<file path="src/rtl/keyboard_ctrl_if.sv">
// CPU-side register bus of the keyboard controller: select, read/write strobes,
// write data, registered read data, ready pulse and level interrupt.
interface keyboard_ctrl_if;
    logic        sel;
    logic        rd_en;
    logic        wr_en;
    logic [15:0] wr_data;
    logic [15:0] out;
    logic        irq;
    logic        rdy;

    modport master (
        output sel, rd_en, wr_en, wr_data,
        input  out, irq, rdy
    );

    modport slave (
        input  sel, rd_en, wr_en, wr_data,
        output out, irq, rdy
    );
endinterface

</file>
<file path="src/rtl/keyboard_ctrl.sv">
// Keyboard controller: edge-detects keystroke strobes, queues 7-bit codes in a
// FIFO and exposes DATA and STATUS/CTRL registers with a one-cycle read.
module keyboard_ctrl #(
    parameter int DEPTH = 8,
    parameter int AW    = 3
) (
    input  logic               clk,
    input  logic               rst_n,
    input  logic [7:0]         key_in,
    keyboard_ctrl_if.slave     bus
);
    localparam logic [AW:0] DEPTH_C = (AW + 1)'(DEPTH);
    localparam logic [AW:0] LAST_C  = (AW + 1)'(DEPTH - 1);
    localparam logic [AW:0] ONE_C   = (AW + 1)'(1);

    function automatic logic [AW:0] ptr_inc(input logic [AW:0] p);
        logic [AW:0] n;
        if (p == LAST_C) begin
            n = {(AW + 1){1'b0}};
        end else begin
            n = p + ONE_C;
        end
        return n;
    endfunction

    logic [6:0]  mem_r [DEPTH];
    logic [AW:0] wr_ptr_r, rd_ptr_r, count_r;
    logic        prev_r, ovf_r, irq_en_r;
    logic [15:0] out_r;
    logic        rdy_r, irq_r;

    logic        push_s, pop_s, push_ok_s, flush_s, ctrl_wr_s;
    logic        full_s, empty_s, ovf_set_s;
    logic        rd_data_s, rd_stat_s;
    logic [4:0]  cnt5_s;
    logic [15:0] status_s;

    // Decode of strobes, FIFO conditions and the status word
    always_comb begin
        full_s    = (count_r == DEPTH_C);
        empty_s   = (count_r == {(AW + 1){1'b0}});
        push_s    = key_in[7] & ~prev_r;
        rd_data_s = bus.rd_en & ~bus.sel;
        rd_stat_s = bus.rd_en & bus.sel;
        // A read in the same cycle masks any write
        ctrl_wr_s = bus.wr_en & bus.sel & ~bus.rd_en;
        flush_s   = ctrl_wr_s & bus.wr_data[0];
        pop_s     = rd_data_s & ~empty_s;
        push_ok_s = push_s & (~full_s | pop_s) & ~flush_s;
        ovf_set_s = push_s & full_s & ~pop_s;
        cnt5_s    = 5'(count_r);
        status_s  = {3'b000, cnt5_s, 4'b0000, irq_en_r, ovf_r, full_s, ~empty_s};
    end

    // FIFO storage; contents need no reset since pointers guard them
    always_ff @(posedge clk) begin
        if (push_ok_s) begin
            mem_r[wr_ptr_r[AW-1:0]] <= key_in[6:0];
        end else begin
            mem_r[wr_ptr_r[AW-1:0]] <= mem_r[wr_ptr_r[AW-1:0]];
        end
    end

    // Pointers, occupancy and strobe history
    always_ff @(posedge clk or negedge rst_n) begin
        if (!rst_n) begin
            wr_ptr_r <= {(AW + 1){1'b0}};
            rd_ptr_r <= {(AW + 1){1'b0}};
            count_r  <= {(AW + 1){1'b0}};
            prev_r   <= 1'b0;
        end else begin
            prev_r <= key_in[7];
            if (flush_s) begin
                wr_ptr_r <= {(AW + 1){1'b0}};
                rd_ptr_r <= {(AW + 1){1'b0}};
                count_r  <= {(AW + 1){1'b0}};
            end else begin
                if (push_ok_s) begin
                    wr_ptr_r <= ptr_inc(wr_ptr_r);
                end else begin
                    wr_ptr_r <= wr_ptr_r;
                end
                if (pop_s) begin
                    rd_ptr_r <= ptr_inc(rd_ptr_r);
                end else begin
                    rd_ptr_r <= rd_ptr_r;
                end
                case ({push_ok_s, pop_s})
                    2'b10:   count_r <= count_r + ONE_C;
                    2'b01:   count_r <= count_r - ONE_C;
                    default: count_r <= count_r;
                endcase
            end
        end
    end

    // Control bits: sticky overflow (set beats clear) and interrupt enable
    always_ff @(posedge clk or negedge rst_n) begin
        if (!rst_n) begin
            ovf_r    <= 1'b0;
            irq_en_r <= 1'b0;
        end else begin
            if (ctrl_wr_s) begin
                irq_en_r <= bus.wr_data[3];
            end else begin
                irq_en_r <= irq_en_r;
            end
            if (ovf_set_s) begin
                ovf_r <= 1'b1;
            end else if (ctrl_wr_s && bus.wr_data[2]) begin
                ovf_r <= 1'b0;
            end else begin
                ovf_r <= ovf_r;
            end
        end
    end

    // Registered bus outputs: read data, ready pulse and interrupt level
    always_ff @(posedge clk or negedge rst_n) begin
        if (!rst_n) begin
            out_r <= 16'h0000;
            rdy_r <= 1'b0;
            irq_r <= 1'b0;
        end else begin
            rdy_r <= bus.rd_en;
            irq_r <= irq_en_r & ~empty_s;
            if (rd_data_s) begin
                out_r <= empty_s ? 16'h0000 : {9'b0_0000_0000, mem_r[rd_ptr_r[AW-1:0]]};
            end else if (rd_stat_s) begin
                out_r <= status_s;
            end else begin
                out_r <= out_r;
            end
        end
    end

    assign bus.out = out_r;
    assign bus.rdy = rdy_r;
    assign bus.irq = irq_r;
endmodule

</file>
<file path="src/flat_wrapper.sv">
// flat-port wrapper written by rule: the top's interface ports become plain ports
module keyboard_ctrl_flat 
#(
    parameter int DEPTH = 8,
    parameter int AW    = 3
)
  (clk, rst_n, key_in, bus_sel, bus_rd_en, bus_wr_en, bus_wr_data, bus_out, bus_irq, bus_rdy);
  keyboard_ctrl_if bus_i ();
  input  logic clk;
  input  logic rst_n;
  input  logic [7:0] key_in;
  input wire logic [$bits(bus_i.sel)-1:0] bus_sel;
  input wire logic [$bits(bus_i.rd_en)-1:0] bus_rd_en;
  input wire logic [$bits(bus_i.wr_en)-1:0] bus_wr_en;
  input wire logic [$bits(bus_i.wr_data)-1:0] bus_wr_data;
  output wire logic [$bits(bus_i.out)-1:0] bus_out;
  output wire logic [$bits(bus_i.irq)-1:0] bus_irq;
  output wire logic [$bits(bus_i.rdy)-1:0] bus_rdy;
  assign bus_i.sel = bus_sel;
  assign bus_i.rd_en = bus_rd_en;
  assign bus_i.wr_en = bus_wr_en;
  assign bus_i.wr_data = bus_wr_data;
  assign bus_out = bus_i.out;
  assign bus_irq = bus_i.irq;
  assign bus_rdy = bus_i.rdy;
  keyboard_ctrl #(.DEPTH(DEPTH), .AW(AW)) u_core (.clk(clk), .rst_n(rst_n), .key_in(key_in), .bus(bus_i));
endmodule
</file>
<file path="config.mk">
export PLATFORM = ihp-sg13g2
export DESIGN_NAME = keyboard_ctrl_flat
export DESIGN_NICKNAME = d
export VERILOG_FILES = /design/src/rtl/keyboard_ctrl_if.sv /design/src/rtl/keyboard_ctrl.sv /design/src/flat_wrapper.sv
export SDC_FILE = /design/constraint.sdc
export NUM_CORES = 1
export LEC_CHECK = 0
export ABC_AREA = 1
export ABC_CLOCK_PERIOD_IN_PS = 2000
export BUFFER_PORTS_ARGS = -buffer_cell sg13g2_buf_1
export CAP_MARGIN = 10
export CORE_ASPECT_RATIO = 1.25
export CORE_MARGIN = 30
export CORE_UTILIZATION = 40
export CTS_CLUSTER_DIAMETER = 100
export DETAILED_ROUTE_END_ITERATION = 6
export HOLD_SLACK_MARGIN = 0.12
export PLACE_DENSITY = 0.61
export SLEW_MARGIN = 40
export SYNTH_ARGS = -nofsm -noshare
export SYNTH_HDL_FRONTEND = slang
export SYNTH_SLANG_ARGS = --single-unit
</file>
<file path="constraint.sdc">
create_clock -name clk -period 2 [get_ports clk]
set_input_delay 0.4 -clock clk [delete_from_list [all_inputs] [get_ports clk]]
set_output_delay 0.4 -clock clk [all_outputs]
set_load 0.01 [all_outputs]
</file>
==> results of run 1 <==
worst paths after layout:
check,start,endpoint,depth (start not counted)
worst max-delay path,bus_rd_en,u_core.count_r[2],11
max in group asynchronous,rst_n,u_core.bus.out[6],3
worst max register to register,u_core.count_r[3],u_core.mem_r[0][6],9
worst min-delay path,key_in[7],u_core.prev_r,1
min in group asynchronous,rst_n,u_core.bus.out[1],1
worst min register to register,u_core.mem_r[0][1],u_core.mem_r[0][1],2
through the flow:
step | cells | setup WS (ns)
after floorplan | 484 | 0.686
after global routing | 552 | 0.315
final | 552 | 0.427
after global placement | 521 | 0.197
after detailed placement | 521 | 0.144
after CTS | 552 | 0.465
power by group through the flow:
| stage | Sequential (W) | Combinational, W | Clock (W) |
|---|---|---|---|
| 2_1_floorplan | 0.00337 | 0.000975 | 0 |
| 3_3_place_gp | 0.00341 | 0.00128 | 0 |
| 3_5_place_dp | 0.00342 | 0.00132 | 0 |
| 4_1_cts | 0.00341 | 0.00133 | 0.00179 |
| 5_1_grt | 0.00345 | 0.00150 | 0.00186 |
| 6_report | 0.00340 | 0.00132 | 0.00176 |
Yosys cell counts:
cell      count
a22oi_1      11
xnor2_1       1
buf_1        13
mux2_1        2
nor2b_1       4
nand2_1      74
inv_1        28
nor3_2        1
inv_4         2
tiehi         1
and2_1        2
o21ai_1      67
nor2_2        4
buf_16        1
a21o_1        6
nand2b_1     31
buf_4         9
tielo         1
inv_2         1
a21oi_1      11
nand3_1      48
dfrbpq_1     82
nor3_1        5
nand2_2       7
a221oi_1      1
a21oi_2       2
nor2_1       10
logic make-up (layout without fill, tap and decap cells):
logic type,count (synthesis),count (layout),synth area share (%)
muxes,2,2,0.515
buffers and inverters,54,122,6.41
xor gates and xnor gates,1,1,0.206
and+or+nand+nor,186,186,22.2
other,2,61,0.206
AOI/OAI and AO/OA,98,98,13.4
DFF,82,82,57.0
worst max-delay path, stage by stage:
cell      delay (ns)
buf_1           0.15
buf_1           0.17
inv_4           0.06
nor2_2          0.06
nor2b_1         0.27
nand2_2         0.19
and2_1          0.14
nor2_2          0.10
o21ai_1         0.06
nand2b_1        0.09
o21ai_1         0.04
placed cells by master (no fill, tap or decap), types with 16 or more instances in the layout:
master,netlist,layout
buf_1,13,58
buf_16,1,16
dfrbpq_1,82,82
inv_1,28,42
nand2_1,74,74
nand2b_1,31,31
nand3_1,48,48
o21ai_1,67,67
tiehi,1,56
state kept, by name, summed over array words and instances (netlist names):
| signal | cells |
|---|---|
| u_core.bus.irq | 1 |
| u_core.bus.out | 11 |
| u_core.bus.rdy | 1 |
| u_core.count_r | 4 |
| u_core.irq_en_r | 1 |
| u_core.mem_r | 56 |
| u_core.ovf_r | 1 |
| u_core.prev_r | 1 |
| u_core.rd_ptr_r | 3 |
| u_core.wr_ptr_r | 3 |
layer usage:
layer | vias to the layer above | part of all wire (%) | global-route usage (%)
Metal1 | 1662 | - | -
Metal2 | 1419 | 54 | 12.8
Metal3 | 61 | 43 | 7.53
Metal4 | 0 | 3.0 | 0.0484
Metal5 | - | 0 | 0
layout make-up:
class                      count  area [sq um]  share of cell area [%]
inverter                      31           181                    2.14
clock buffer                  17           749                    8.85
clock inverter                14          76.2                   0.900
timing repair buffer          60           439                    5.19
sequential                    82          4020                    47.4
multi-input combinational    287          2560                    30.2
tie                           61           443                    5.23
==> results.md, run 1 <==
* Vias in the first global route at between 3000 and 4000
* Synth area leaders: dfrbpq_1 57%, o21ai_1 8.6%, nand2_1 7.6%, nand3_1 6.2%, nand2b_1 4.0%
* Critical path class: input port to flip-flop
* Slew Viols, Final at 0
* Drt wl/cell at 23.3 microns
* Worst VDD drop at between 7000 and 8000 uV
* Post-DR vias/cell at between 5 and 6
* Diode count at 0
* Fraction of layout cells with a size suffix above 1 at 6.52%
* Routability cong. at 0.497
* HPWL Detailed at 9.85 mm
* Outcome: complete, but fails checks
* Largest fanout on the critical path at 7
* Largest net degree at the start of global routing at 17
* Max Root-Sink Buffers at 2
* First-pass GRT wire length at 20.3 mm
* Top Ports at 47
* RSZ-0062 raised after global routing: false
* Failing checks: fanout limit
* Fill count at between 1000 and 1500
* Logic pwr share at 20.4%
* WP data arrival at between 1.5 and 2 ns
* Distinct cells, synth at 27
* Drt first-iter violations at around 180
* Tcrit/Tclk final at 78.7%
* Number of synthesized register bits at 82
* Leakage at about 610 nW
* Cts bufs inserted at 17
* Clock root buffer: buf_8
* Final #Nets at 569
* WL Metal4 at 390 microns
* Max-fanout violation count at 1
* Residual DRC at 0
* Worst Tran Pin Value at approximately 0.29 ns
* Cell area after layout at 8470 sq um
* Ys Warns at 1
* Clk slew on worst S/H paths at about 0.030 ns
* Initial antenna violation count at 0
* Gate Count Post-Synth at 425
* Area of placed instances at 7640 sq um
* CTS Hold Bufs at 0
* Clock power frac at 27.1%
* Via Count at roughly 3100
* Worst Setup Start Kind: input port
* Part of the Yosys area used for sequential elements at 57.0%
* Rows at 39
* Pwr dens at 765 nW/um^2
* CP Capture Type: flip-flop
* Hold_ws at 0.201 ns
* Sw frac at roughly a quarter
* Hold Fails Final Rpt at 0
* Antenna viol nets, final at 0
* Die H at 208 microns
* Synthesized area at 7040 sq um
* Core area at approximately 17000 sq um
* DRT Metal2 WL at 6.99 mm
* Fmax at 0.636 GHz
* Total track usage at 4.96%
* CTS tree: built
* Max_slew headroom at between 80% and 90%
* Skew-Pair Late Insertion Delay at 0.29 ns
* Final WL at ~13 mm
* Die width at 179 microns
* Clk sinks at between 80 and 90
* Die area at 37200 sq um
* Grt ovf at 0
* Hold Crit Class: input port to flip-flop
* Drt pass-1 iters at 4
* P_sw at between 0.0015 and 0.002 W
* Post-CTS Setup Bufs at 0
* Fin util at 48.6%
* Final setup TNS at 0 ns
* Tap Count at 0
* # port buffers at 28
* MaxCap Viol Count at 0
* Critical Path RT at 2.16 ns
* Int Pwr at just under 0.005 W
* Clk_skew at 0.00512 ns
* Initial Util at 40.5%
* Pwr Total at 0.00648 W
* Layout area overhead at 20.2%
* Avg Cell Area, Syn at 16.6 sq um
* H-tree Lvls at 4
* Metal3 WL at around 5.5 mm
* Sequential share of power at 52.5%
* Fin crit period at 1.57 ns
* Reg-to-reg setup timing slack at ~0.57 ns
* Yosys top cell by area: dfrbpq_1
* Yosys top cell area share at 57.0%
* Post-CTS Resized at 0
* Final setup vio count at 0
(Power assumes the default switching activity.)
==> inputs of run 2 (changes only) <==
- ABC_CLOCK_PERIOD_IN_PS: 2000 -> 1500
- clock period: 2 -> 1.5 ns (I/O delays scaled with it)
==> run 2 against run 1 <==
Critical path type unchanged; core utilization grew 0.69 points; worst setup slack lost 0.34 ns; largest cell class unchanged; the run still ends with fanout limit unresolved; largest power group unchanged; clock skew about the same; non-clock buffer count is 12 higher; flip-flop and latch count stayed put; total power grew 34%; combinational power is 35% higher.
==> results.md, run 2 (synthesized netlist as in run 1, its figures left out) <==
* Largest net degree at the start of global routing at 17
* Clk_skew at 0.00514 ns
* Drt first-iter violations at 129
* Grt Metal4 use at 0%
* Slew Viols, Final at 0
* Register Area at 4020 sq um
* Most frequent cells in the layout: 82 x dfrbpq_1, 74 x nand2_1, 67 x o21ai_1, 63 x buf_1, 56 x tiehi
* RSZ-0062 raised after global routing: false
* Grt ovf at 0
* Drt wl/cell at between 20 and 25 microns
* Failing checks: fanout limit
* Worst Setup Start Kind: input port
* First-pass GRT wire length at 20.0 mm
* Final WL at 12.8 mm
* Slowest Stage Delay on Critical Path at 0.34 ns
* Initial Util at 40.5%
* Max-fanout violation count at 1
* Largest fanout on the critical path at 8
* Layout area overhead at 21.9%
* Multi-input gate area at 2560 sq um
* Hold Fails Final Rpt at 0
* Routability cong. at 0.506
* Via Count at 3160
* Final setup vio count at 0
* Die H at ~210 microns
* Final #Nets at 581
* Skew-Pair Late Insertion Delay at 0.29 ns
* Die width at 179 microns
* Max reg flops at 56
* P_sw at 0.00207 W
* Cts bufs inserted at 17
* Tcrit/Tclk final at 94.4%
* Rows at 39
* Area of placed instances at 7720 sq um
* Int Pwr at 0.00658 W
* Clk slew on worst S/H paths at 0.03 ns
* R2R cell count at 11
* Tap Count at 0
* Fill count at 1008
* Logic pwr share at 20.6%
* Worst path cell trace: dlygate4sd3_1 -> buf_1 -> nor2b_1 -> nand3_1 -> buf_4 -> inv_4 -> buf_1 -> nand3_1 -> buf_1 -> o21ai_1
* Commonest non-fill, non-tap cell in the layout: dfrbpq_1
* Sequential share of power at 52.4%
* R2R Path End: u_core.count_r[2]
* Reg-to-reg setup timing slack at 0.12 ns
* Antenna viol nets, final at 0
* GR Layer Usage Metal2 at 12.6%
* Pwr dens at about 1000 nW/um^2
* Total track usage at ~4.8%
* Drt pass-1 iters at 4
* GR peak layer: Metal2
* Metal3 Track Usage GR at approximately 7.3%
* Fin crit period at 1.42 ns
* Fraction of layout cells with a size suffix above 1 at 7.62%
* Hold Crit Class: input port to flip-flop
* Die area at 37200 sq um
* Max Root-Sink Buffers at 2
* Top Ports at 47
* Leakage at 601 nW
* Sw frac at 24.0%
* # port buffers at 28
* Max_slew headroom at 89.8%
* Hold path cells at 2
* H-tree Lvls at 4
* Fmax at 0.706 GHz
* Diode count at 0
* Clock root buffer: buf_8
* Critical path class: input port to flip-flop
* Residual DRC at 0
* Cell area after layout at around 8600 sq um
* MaxCap Viol Count at 0
* Hold endpoint: u_core.irq_en_r
* Pwr Total at 0.00866 W
* Post-DR vias/cell at ~5.6
* WP data arrival at 1.57 ns
* HPWL Detailed at between 9 and 10 mm
* Vias in the first global route at 3176
* Hold_ws at 0.204 ns
* Clk sinks at 82
* Initial antenna violation count at 0
* Worst VDD drop at 16700 uV
* Clock power frac at 27.0%
* Outcome: complete, but fails checks
* Core area at 17400 sq um
* Worst Tran Pin Value at 0.255 ns
* Slowest CP cell: dlygate4sd3_1
* Hold Startpoint: bus_wr_data[3]
* FF-to-FF Start: u_core.count_r[0]
* Most used cell along the critical path: buf_1
* CP Capture Type: flip-flop
* CTS tree: built
* Critical Path RT at 1.66 ns
-- run 2: how the worst max path moves through the flow --
stage | from | to | slack (ns) | cells past startpoint
6_report | key_in[7] | u_core.mem_r[3][0] | 0.08 | 10
5_1_grt | key_in[7] | u_core.mem_r[7][6] | 0.006 | 10
4_1_cts | key_in[7] | u_core.mem_r[3][0] | 0.02 | 9
3_5_place_dp | bus_rd_en | u_core.count_r[2] | -0.005 | 12
3_3_place_gp | bus_rd_en | u_core.count_r[2] | 0.02 | 12
2_1_floorplan | bus_rd_en | u_core.count_r[2] | 0.29 | 11
-- run 2: per-stage QoR --
| step | instances | worst slack, ns | TNS (ns) | utilization [%] |
|---|---|---|---|---|
| after floorplan | 484 | 0.286 | 0 | - |
| after global placement | 530 | 0.0198 | 0 | 44.4 |
| after detailed placement | 530 | -0.00536 | -0.00536 | 44.4 |
| after CTS | 562 | 0.0174 | 0 | 49.2 |
| after global routing | 564 | 0.00565 | 0 | 49.3 |
| final | 564 | 0.0835 | 0 | 49.3 |
-- run 2: power by group through the flow --
stage / Combinational, W / Clock [W] / Sequential (W)
global route: 0.00203 / 0.00248 / 0.00461
finish: 0.00178 / 0.00234 / 0.00454
CTS: 0.00179 / 0.00239 / 0.00455
detailed placement: 0.00178 / 0 / 0.00457
global placement: 0.00174 / 0 / 0.00455
floorplan: 0.00130 / 0 / 0.00449
-- run 2: final cells by class --
| class | count | share of cell area, % |
|---|---|---|
| flip-flops and latches | 82 | 46.8 |
| multi-input cells | 287 | 29.8 |
| clock buffers | 17 | 8.73 |
| repair buffers | 72 | 6.49 |
| tie cells | 61 | 5.16 |
| inverters | 31 | 2.11 |
| clock inverters | 14 | 0.888 |
-- run 2: what timing repair did --
action	4_1_cts	5_1_grt
setup buffers	0	2
resized for setup	0	1
hold buffers	1	0
setup endpoints to repair	0	38
endpoints found under the hold margin	1	0
-- run 2: layer usage --
layer	wire length [microns]	vias up
Metal1	-	1683
Metal2	6990	1411
Metal3	5350	66
Metal4	452	0
Metal5	0	-
-- run 2: critical path, delay by kind of cell --
family | cells | cell delay (ns)
AND/OR/NAND/NOR | 3 | 0.36
buffers and inverters | 6 | 0.80
AO/OA/AOI/OAI | 1 | 0.11
